File: src/rtl/network_argmax.sv
// Sequential argmax over the NETWORK output layer: captures a vector, scans one element per clock
// and reports index, score and overflow. Optional ARGMAX_MARGIN_EN adds a best-minus-second margin.
module network_argmax #(
    parameter int FP_WIDTH    = 8,
    parameter int FP_FRAC     = 5,
    parameter int NUM_CLASSES = 5,
    localparam int IDX_W      = $clog2(NUM_CLASSES)
) (
    input  logic                            clk,
    input  logic                            rst,
    input  logic [NUM_CLASSES*FP_WIDTH-1:0] values_in,
    input  logic                            valid_in,
    input  logic                            overflow_in,
    output logic [IDX_W-1:0]                class_out,
    output logic [FP_WIDTH-1:0]             score_out,
    output logic                            class_ovf,
    output logic                            class_valid,
    output logic                            busy,
`ifdef ARGMAX_MARGIN_EN
    output logic [FP_WIDTH:0]               margin_out,
`endif
    output logic [7:0]                      drop_count
);

    if (NUM_CLASSES < 2 || FP_FRAC >= FP_WIDTH) begin : g_bad_cfg
        $error("network_argmax: need NUM_CLASSES >= 2 and FP_FRAC < FP_WIDTH");
    end

    typedef enum logic [1:0] {IDLE, SCAN, DONE} state_t;
    localparam logic [IDX_W-1:0] LAST_IDX = IDX_W'(NUM_CLASSES - 1);

    state_t state_q, state_nx;

    logic [NUM_CLASSES*FP_WIDTH-1:0] vec_q;
    logic                            ovf_q;
    logic [IDX_W-1:0]                idx_q, best_idx_q, best_idx_nx;
    logic signed [FP_WIDTH-1:0]      best_q, best_nx, elem;
    logic signed [FP_WIDTH-1:0]      elems [NUM_CLASSES];
    logic                            accept, last;
`ifdef ARGMAX_MARGIN_EN
    logic signed [FP_WIDTH-1:0]      second_q, second_nx;
    logic [FP_WIDTH:0]               margin_nx;
`endif

    // valid_in is a one-cycle strobe with no back-pressure: it is taken in IDLE or DONE,
    // and a strobe seen while busy is high is counted in drop_count and otherwise ignored.
    assign accept = valid_in && (state_q != SCAN);
    assign last   = (state_q == SCAN) && (idx_q == LAST_IDX);

    always_ff @(posedge clk) begin
        if (rst) state_q <= IDLE;
        else     state_q <= state_nx;
    end

    always_comb begin
        state_nx = state_q;
        case (state_q)
            IDLE:    if (valid_in) state_nx = SCAN;
            SCAN:    if (last) state_nx = DONE;
            DONE:    state_nx = valid_in ? SCAN : IDLE;
            default: state_nx = IDLE;
        endcase
    end

    always_comb begin
        class_valid = (state_q == DONE);
        busy        = (state_q == SCAN);
    end

    always_comb begin
        for (int i = 0; i < NUM_CLASSES; i++) elems[i] = vec_q[i*FP_WIDTH +: FP_WIDTH];
    end
    assign elem = elems[idx_q];

    // Strictly-greater replacement keeps the lowest index on ties.
    always_comb begin
        best_nx     = best_q;
        best_idx_nx = best_idx_q;
`ifdef ARGMAX_MARGIN_EN
        second_nx   = second_q;
`endif
        if (elem > best_q) begin
            best_nx     = elem;
            best_idx_nx = idx_q;
`ifdef ARGMAX_MARGIN_EN
            second_nx   = best_q;
        end else if (elem > second_q) begin
            second_nx   = elem;
`endif
        end
    end

`ifdef ARGMAX_MARGIN_EN
    // best >= second always, so the modular difference is the true unsigned margin.
    assign margin_nx = {best_nx[FP_WIDTH-1], best_nx} - {second_nx[FP_WIDTH-1], second_nx};
`endif

    always_ff @(posedge clk) begin
        if (rst) begin
            vec_q      <= '0;
            ovf_q      <= 1'b0;
            idx_q      <= '0;
            best_idx_q <= '0;
            best_q     <= '0;
            class_out  <= '0;
            score_out  <= '0;
            class_ovf  <= 1'b0;
            drop_count <= '0;
`ifdef ARGMAX_MARGIN_EN
            second_q   <= '0;
            margin_out <= '0;
`endif
        end else begin
            if (accept) begin
                vec_q      <= values_in;
                ovf_q      <= overflow_in;
                best_q     <= values_in[FP_WIDTH-1:0];
                best_idx_q <= '0;
                idx_q      <= IDX_W'(1);
`ifdef ARGMAX_MARGIN_EN
                second_q   <= {1'b1, {(FP_WIDTH-1){1'b0}}};
`endif
            end else if (state_q == SCAN) begin
                best_q     <= best_nx;
                best_idx_q <= best_idx_nx;
`ifdef ARGMAX_MARGIN_EN
                second_q   <= second_nx;
`endif
                if (idx_q != LAST_IDX) idx_q <= idx_q + 1'b1;
            end
            if (last) begin
                class_out  <= best_idx_nx;
                score_out  <= best_nx;
                class_ovf  <= ovf_q;
`ifdef ARGMAX_MARGIN_EN
                margin_out <= margin_nx;
`endif
            end
            if (valid_in && (state_q == SCAN) && (drop_count != 8'hFF))
                drop_count <= drop_count + 8'd1;
        end
    end

endmodule

File: config.mk
export PLATFORM = ihp-sg13g2
export DESIGN_NAME = network_argmax
export DESIGN_NICKNAME = d
export VERILOG_FILES = /design/src/rtl/network_argmax.sv
export SDC_FILE = /design/constraint.sdc
export NUM_CORES = 1
export LEC_CHECK = 0
export ABC_AREA = 0
export BUFFER_PORTS_ARGS = -buffer_cell sg13g2_buf_2
export CORE_MARGIN = 22
export CORE_UTILIZATION = 41
export DETAILED_ROUTE_END_ITERATION = 12
export PLACE_DENSITY = 0.66
export SYNTH_ARGS = -nofsm -noshare
export SYNTH_HDL_FRONTEND = slang
export SYNTH_SLANG_ARGS = --single-unit
File: constraint.sdc
create_clock -name clk -period 1.55 [get_ports clk]
set_input_delay 0.0775 -clock clk [delete_from_list [all_inputs] [get_ports clk]]
set_output_delay 0.0775 -clock clk [all_outputs]
set_load 0.1 [all_outputs]
; After elaboration in Yosys (flattened, before gate mapping)
; Index checks and enable logic that the tools add are counted.
[op_classes]
addsub = 2
multipliers = 0
div = 0
magnitude_cmp = 2
n_eq_ne = 8
shifts = 0
mux = 14
n_bitwise = 1
n_reduce_logical = 11
[ops]
columns = cell, count
row1 = 8-bit 2-to-1 mux, 5
row2 = 8-bit binary-select mux with 3-bit select, 1
row3 = "8-bit by 1-bit adder with 8-bit output, second input constant", 1
row4 = 8-bit greater-than comparator, 1
row5 = "8-bit != test, second input constant", 1
row6 = 2-bit case mux with 3 select lines, 1
row7 = 2-bit AND reduction, 3
row8 = "4-bit >= comparator, second input constant", 1
row9 = 1-bit logical AND, 4
row10 = 1-bit 2-to-1 mux, 4
row11 = 2-bit 2-to-1 mux, 2
row12 = "2-bit by 1-bit != test with 1-bit output, second input constant", 2
row13 = 3-bit inverter with 4-bit output, 1
row14 = 2-bit nonzero test, 2
row15 = "3-bit by 1-bit adder with 3-bit output, second input constant", 1
row16 = "3-bit == test, second input constant", 1
row17 = 3-bit 2-to-1 mux, 1
row18 = "3-bit != test, second input constant", 1
row19 = "2-bit by 1-bit == test with 1-bit output, second input constant", 1
row20 = "2-bit == test, second input constant", 1
row21 = 2-bit zero test, 1
row22 = "2-bit != test, second input constant", 1
row23 = 2-bit OR reduction, 1
[word_totals]
regBits = 77
latch_bits = 0
mem_bits_rw = 0
rom_bits = 0
elab_cells = 49
memories = 0

; Depth between registers and ports, before layout
; Gate-level depths: netlist of run 1.
[depth]
word_depth = 8
depth_mapped = 13

; Worst setup path before layout of run 1
; OpenSTA, ideal clock, no wires.
[synth_timing]
path_kind = reg-to-reg
start = register idx_q[0]
end = register best_q[6]
arrival_ns = 1.452
slack_ns = -0.039
path_stages_with_launch = 13
n_path_buf = 4
cell_sequence = dfrbpq_1 -> buf_16 -> buf_16 -> mux2_1 -> a22oi_1 -> nand3_1 -> and4_1 -> a221oi_1 -> o21ai_1 -> buf_4 -> buf_16 -> and3_1 -> nor4_2
[synth_between]
elab_chain_len = 8
[synth_rtl]
columns = item, line
row1 = "start, declared", 36  ; logic [IDX_W-1:0] idx_q, best_idx_q, best_idx_nx;
row2 = "start signal, assigned", 129  ; if (idx_q != LAST_IDX) idx_q <= idx_q + 1'b1;
row3 = 3-bit inverter with 4-bit output (not written as such) (*), 73  ; assign elem = elems[idx_q];
row4 = 8-bit binary-select mux with 3-bit select (*), 73
row5 = 8-bit 2-to-1 mux (not written as such) (*) (2 in series), 73
row6 = 8-bit greater-than comparator, 82  ; if (elem > best_q) begin
row7 = 8-bit 2-to-1 mux (*), 82
row8 = 8-bit 2-to-1 mux (*), 123  ; end else if (state_q == SCAN) begin
row9 = 8-bit 2-to-1 mux (*), 114  ; if (accept) begin
row10 = "end signal, assigned", 117  ; best_q <= values_in[FP_WIDTH-1:0];
row11 = "end signal, assigned", 124  ; best_q <= best_nx;
row12 = "end, declared", 37  ; logic signed [FP_WIDTH-1:0] best_q, best_nx, elem;
; Mark *: on every way between the ends. The rest lies on a longest branch, timed or not. The select of a mux whose other input is x is not followed.
; A chain may end at the register's enable or synchronous reset.

; Final worst setup path of run 1
[layout_timing]
start = register idx_q[0]
end = register best_q[4]
; The elaborated chain is that of the path after synthesis.

==> reports/qor.csv, run 1 <==
metric;value;unit
grt_pass1_vias;4230;
avgSynthCellArea;16.0;um2
critPathKind;flop to flop;
drv_fanout;1;
cp-end-kind;flop;
antenna_found_initial;0;
violations;max-fanout violations, negative setup slack;
rows;36;
die_area;32800;um2
clock_skew;4.19;ps
io_pins;66;
synth-seq-cells;77;
critical_path.max_fanout;8;
outcome;finished with violations;
synth_cell_types;33;
diodes;0;
vias_per_cell;5.38;
ant_nets;0;
h-tree-depth;4;
crit_required;1750;ps
rsz0062_at_grt;yes;
grt_usage;0.0708;
post-place-ws;-166;ps
wl_per_cell;21.8;um
min_path_cells;3;
regToRegStartpoint;idx_q[0];
cts_root_buf;buf_4;
tightestPinTransition;259;ps
drv_cap;0;
syn-cell-area;7700;um2
num-nets-final;797;
hold_path.class;primary input to flop;
insertion_delay;340;ps
powerDensity;482;nW/um2
finalWeightedCongestion;0.510;
yosysTopAreaCell;dfrbpq_1;
dpl.hpwl;12800;um
tritoncts;built;
holdPathEnd;score_out[2];
max_freq;597;MHz
taps;0;
r2r_end;best_q[4];
cts_buffers;17;
finalMaxSlewViolations;0;
cp-start-kind;flop;
drc;0;
syn_inst;482;
initial_core_util;0.414;
syn_to_final_growth;36.4;%
power.total;5.07;mW
cts_sinks;77;
die_w;181;um
r2r_cells;11;
die_h;181;um
dr.pass1.iters;4;
hold_path_startpoint;rst;
crit_arrival;1870;ps
finalWorstSetupSlack;-124;ps
synth_area_leaders;dfrbpq_1, nand2_1, a21oi_1;
ys_warn_count;1;
overflow;0;
finalCriticalPeriod;1670;ps
grt_first_pass_wirelength;26800;um
drt_iter0_drc;186;
design.core.area;18600;um2
port_buffers;65;
setup_viol;20;
hold_viol;0;
path_clk_slew;30;ps
grt_max_degree;17;
ir_drop;10.0;mV
leakage;568;nW
fin_crit_sh;1.08;
regToRegSetupSlack;-120;ps
cts_buffer_depth;2;
drive_gt1_frac;0.157;
drt-total-wl;16700;um
dr_total_vias;4122;
seq_area_frac_synth;0.490;
synthFlopType;dfrbpq_1;
relSlewSlack;0.897;
synth_top_area_share;0.490;
## registers in the layout, summed over array words and instances, names as in the netlist
signal	flops
score_out	8
ovf_q	1
idx_q	3
class_out	3
state_q	2
best_q	8
drop_count	8
best_idx_q	3
vec_q	40
class_ovf	1
## worst max-delay path by stage
stage	start	endpoint	slack, ps	cells past startpoint
floorplan	idx_q[2]	best_q[3]	2	12
global placement	idx_q[0]	best_idx_q[1]	-100	11
detailed placement	idx_q[2]	best_q[1]	-170	10
global route	idx_q[2]	best_q[2]	-250	11
CTS	idx_q[0]	best_q[2]	-110	11
finish	idx_q[0]	best_q[4]	-120	11
## layout by cell type, fill, tap and decap left out, drive strengths merged
cell,netlist,routed
buf,39,202
nand2,117,117
tiehi,1,77
dfrbpq,77,77
a21oi,56,56
dlygate4sd3,0,42
nand3,28,28
nor2,25,25
o21ai,19,19
mux2,18,18
inv,11,14
nand3b,14,14
nor3,13,13
and2,9,9
a22oi,8,8
nand4,8,8
and3,7,7
nor4,6,6
or2,5,5
a221oi,5,5
nand2b,4,4
nor2b,4,4
xor2,3,3
xnor2,3,3
and4,2,2
## layer usage
metal / routed length (um) / up-vias / part of all wire / track usage
Metal1: - / 2180 / - / -
Metal2: 8900 / 1834 / 0.53 / 0.180
Metal3: 7250 / 106 / 0.43 / 0.111
Metal4: 540 / 2 / 0.032 / 0
Metal5: 8 / - / 0.00048 / 0
## critical path, stage by stage (launching register included)
cell	delay [ps]
dfrbpq_2	210
buf_8	90
mux2_1	180
a22oi_1	120
nand3_1	120
and4_1	110
a221oi_1	170
o21ai_1	150
buf_2	140
buf_1	90
and3_1	90
nor4_1	90
## repair_timing
item                       4_1_cts  5_1_grt
gates resized for setup         17        3
hold buffers                    42        0
setup endpoints to repair       20       21
setup buffers                   18        3
pin swaps                       40       10
hold endpoints to repair        43        0
## cells by family after synthesis
kind of cell / Yosys count / synth area share
simple gates: 242 / 0.271
compound gates: 88 / 0.109
flops: 77 / 0.490
buf+inv: 50 / 0.0752
mux: 18 / 0.0424
xor+xnor: 6 / 0.0113
other cells: 1 / 0.000942
## report_power, final
part           switching [mW]  internal (mW)
logic                   0.388          0.408
registers              0.0459           2.81
clock network           0.548          0.871
## synthesized netlist by cell type (all sizes together), types with 3 or more instances
cell type and count:
nand2 117, dfrbpq 77, a21oi 56, buf 39
nand3 28, nor2 25, o21ai 19, mux2 18
nand3b 14, nor3 13, inv 11, and2 9
a22oi 8, nand4 8, and3 7, nor4 6
a221oi 5, or2 5, nand2b 4, nor2b 4
xnor2 3, xor2 3
## through the flow
| stage | hold slack (ps) | TNS, ps | utilization | area [um2] | instances |
|---|---|---|---|---|---|
| after floorplan | 183 | 0 | - | 8280 | 558 |
| after global placement | 248 | -1460 | 0.487 | 9060 | 672 |
| after detailed placement | 247 | -2260 | 0.487 | 9060 | 672 |
| after CTS | 2.97 | -1320 | 0.562 | 10500 | 763 |
| after global routing | 19.2 | -4100 | 0.565 | 10500 | 766 |
| final | 17.5 | -1660 | 0.565 | 10500 | 766 |
## area by class of cell
class	count	area, um2
Sequential cell	77	3780
Timing Repair Buffer	215	2200
Fill cell	1037	8110
Inverter	11	59.9
Multi-Input combinational cell	354	3420
Tie cell	77	559
Clock inverter	3	16.3
Clock buffer	29	479
(Power assumes the default switching activity.)
==> run 2: changes to the inputs <==
CAP_MARGIN = 0   (was default)
PLACE_DENSITY = 0.65   (was 0.66)
==> run 2 against run 1 <==
  * Flip-flop and latch count is the same
  * Clock power is essentially flat
  * Critical path type unchanged
  * Cell count grew 0.13%
  * Register-to-register slack lost 70 ps
  * Combinational power shrank 3.5%
  * Die area is the same
  * The run still ends with max-fanout violations, negative setup slack unresolved
  * Critical path depth is the same
  * Clock-buffer cell count is the same
  * Highest routed layer unchanged
  * Cell area grew 0.21%
  * Via count grew 0.92%
  * Non-clock buffer count grew 1
==> reports/qor.csv, run 2 (synthesis gave the netlist of run 1 again) <==
metric;value;unit;change
outcome;finished with violations;;
violations;max-fanout violations, negative setup slack;;
h-tree-depth;4;;unchanged
die_h;181;um;unchanged
ant_nets;0;;unchanged
top_layer_used;Metal5;;
overflow;0;;unchanged
finalWorstSetupSlack;-193;ps;-69.2 ps
cts_sinks;77;;unchanged
tns;-3170;ps;-1510 ps
dr_total_vias;4160;;+0.92%
dr.pass1.iters;5;;+1
fin_crit_sh;1.12;;+0.0446
layout_common_cells;nand2_1, buf_1, buf_2;;
diodes;0;;unchanged
antenna_found_initial;0;;unchanged
critical_path.max_fanout;4;;-4
hold_path.class;primary input to flop;;
cts_buffer_depth;2;;unchanged
grt_max_degree;17;;unchanged
drt-total-wl;16900;um;+1.2%
num-nets-final;798;;+0.13%
power.total;5.05;mW;-0.27%
tritoncts;built;;
die_area;32800;um2;unchanged
whs;90.4;ps;+72.9 ps
clock_skew;5.41;ps;+1.21 ps
port_buffers;65;;unchanged
dpl_cell_area;9040;um2;-0.20%
insertion_delay;340;ps;about the same
metal2_length;8740;um;-1.8%
initial_core_util;0.414;;unchanged
grt_first_pass_wirelength;26500;um;-0.94%
hold_viol;0;;unchanged
wl_per_cell;22.0;um;+1.0%
final_area;10500;um2;+0.21%
drive_gt1_frac;0.167;;+0.0102
critical_path.top_delay_family;simple AND/OR/NAND/NOR gates;;
leakage;568;nW;about the same
drv_fanout;1;;unchanged
rows;36;;unchanged
layout_commonest_cell;nand2_1;;
multiInputGateArea;3450;um2;+0.80%
critPathKind;flop to flop;;
path_cells;buf_8 -> mux2_1 -> a22oi_1 -> buf_2 -> nand3_1 -> and4_1 -> a221oi_1 -> o21ai_1 -> buf_1 -> and3_1 -> nor4_2;;
largest-register;vec_q;;
relSlewSlack;0.870;;-0.0265
largest_reg_flops;40;;unchanged
io_pins;66;;unchanged
drt_iter0_drc;227;;+22%
max_freq;574;MHz;-4.0%
critical_path.slowest_cell;dfrbpq_2;;
finalMaxSlewViolations;0;;unchanged
design.core.area;18600;um2;unchanged
post-place-ws;-216;ps;-50.0 ps
wl_metal4;786;um;+46%
finalWeightedCongestion;0.514;;+0.86%
powerDensity;480;nW/um2;-0.48%
ir_drop;14.7;mV;+47%
grt_usage;0.0706;;-0.000208
drv_cap;0;;unchanged
max_stage_delay;200;ps;about the same
regToRegSetupSlack;-190;ps;-70 ps
syn_to_final_growth;36.7;%;
cp-start-kind;flop;;
die_w;181;um;unchanged
fillers;1018;;-1.8%
cts_root_buf;buf_4;;
regArea;3780;um2;unchanged
rsz0062_at_grt;yes;;
taps;0;;unchanged
path_clk_slew;40;ps;about the same
cts_buffers;17;;unchanged
tightestPinTransition;326;ps;+66.4 ps
route.metal3.wl;7360;um;+1.5%
finalCriticalPeriod;1740;ps;+69.2 ps
setup_viol;20;;unchanged
cp-end-kind;flop;;
vias_per_cell;5.42;;+0.79%
grt_pass1_vias;4250;;+0.47%
drc;0;;unchanged
crit_required;1750;ps;about the same
dpl.hpwl;12900;um;+1.2%
crit_buf_inv;3;;unchanged
crit_arrival;1940;ps;+70 ps
## run 2: power breakdown
| part | internal, mW | total [mW] | switching [mW] |
|---|---|---|---|
| combinational | 0.382 | 0.768 | 0.386 |
| sequential | 2.81 | 2.85 | 0.0462 |
| clock | 0.871 | 1.43 | 0.562 |
| total | 4.06 | 5.05 | 0.994 |
## run 2: repair_timing
item | CTS | global route
gates resized for setup | 13 | 16
hold buffers | 42 | 0
hold endpoints to repair | 44 | 0
pin swaps | 30 | 21
setup endpoints to repair | 20 | 20
setup buffers | 16 | 10
## run 2: worst paths after layout
check / from / to / cells past startpoint
worst min-delay path: valid_in / best_q[6] / 4
worst min register to register: class_ovf / class_ovf / 2
worst max register to register: idx_q[2] / best_q[0] / 11
worst max-delay path: idx_q[2] / best_q[0] / 11
## run 2: worst register-to-register path, stage delays in order (launching register included)
cell and delay [ps]:
dfrbpq_2 200, buf_8 70, mux2_1 170, a22oi_1 90, buf_2 110, nand3_1 110, and4_1 110, a221oi_1 180
o21ai_1 160, buf_1 140, and3_1 110, nor4_2 140
## run 2: per-stage QoR
step	std cells	util
6_report	767	0.566
5_1_grt	767	0.566
2_1_floorplan	558	-
4_1_cts	761	0.560
3_5_place_dp	673	0.486
3_3_place_gp	673	0.486
## run 2: cell type report
cell class	count	share of cell area
timing repair buffer	216	0.208
tie	77	0.0531
inverter	11	0.00569
clock buffer	29	0.0455
sequential	77	0.359
multi-input combinational	354	0.328
clock inverter	3	0.00155
## run 2: layer usage
layer	vias to the layer above	global-route usage
Metal2	1840	0.179
Metal5	-	0
Metal4	2	0.00191
Metal1	2188	-
Metal3	130	0.109
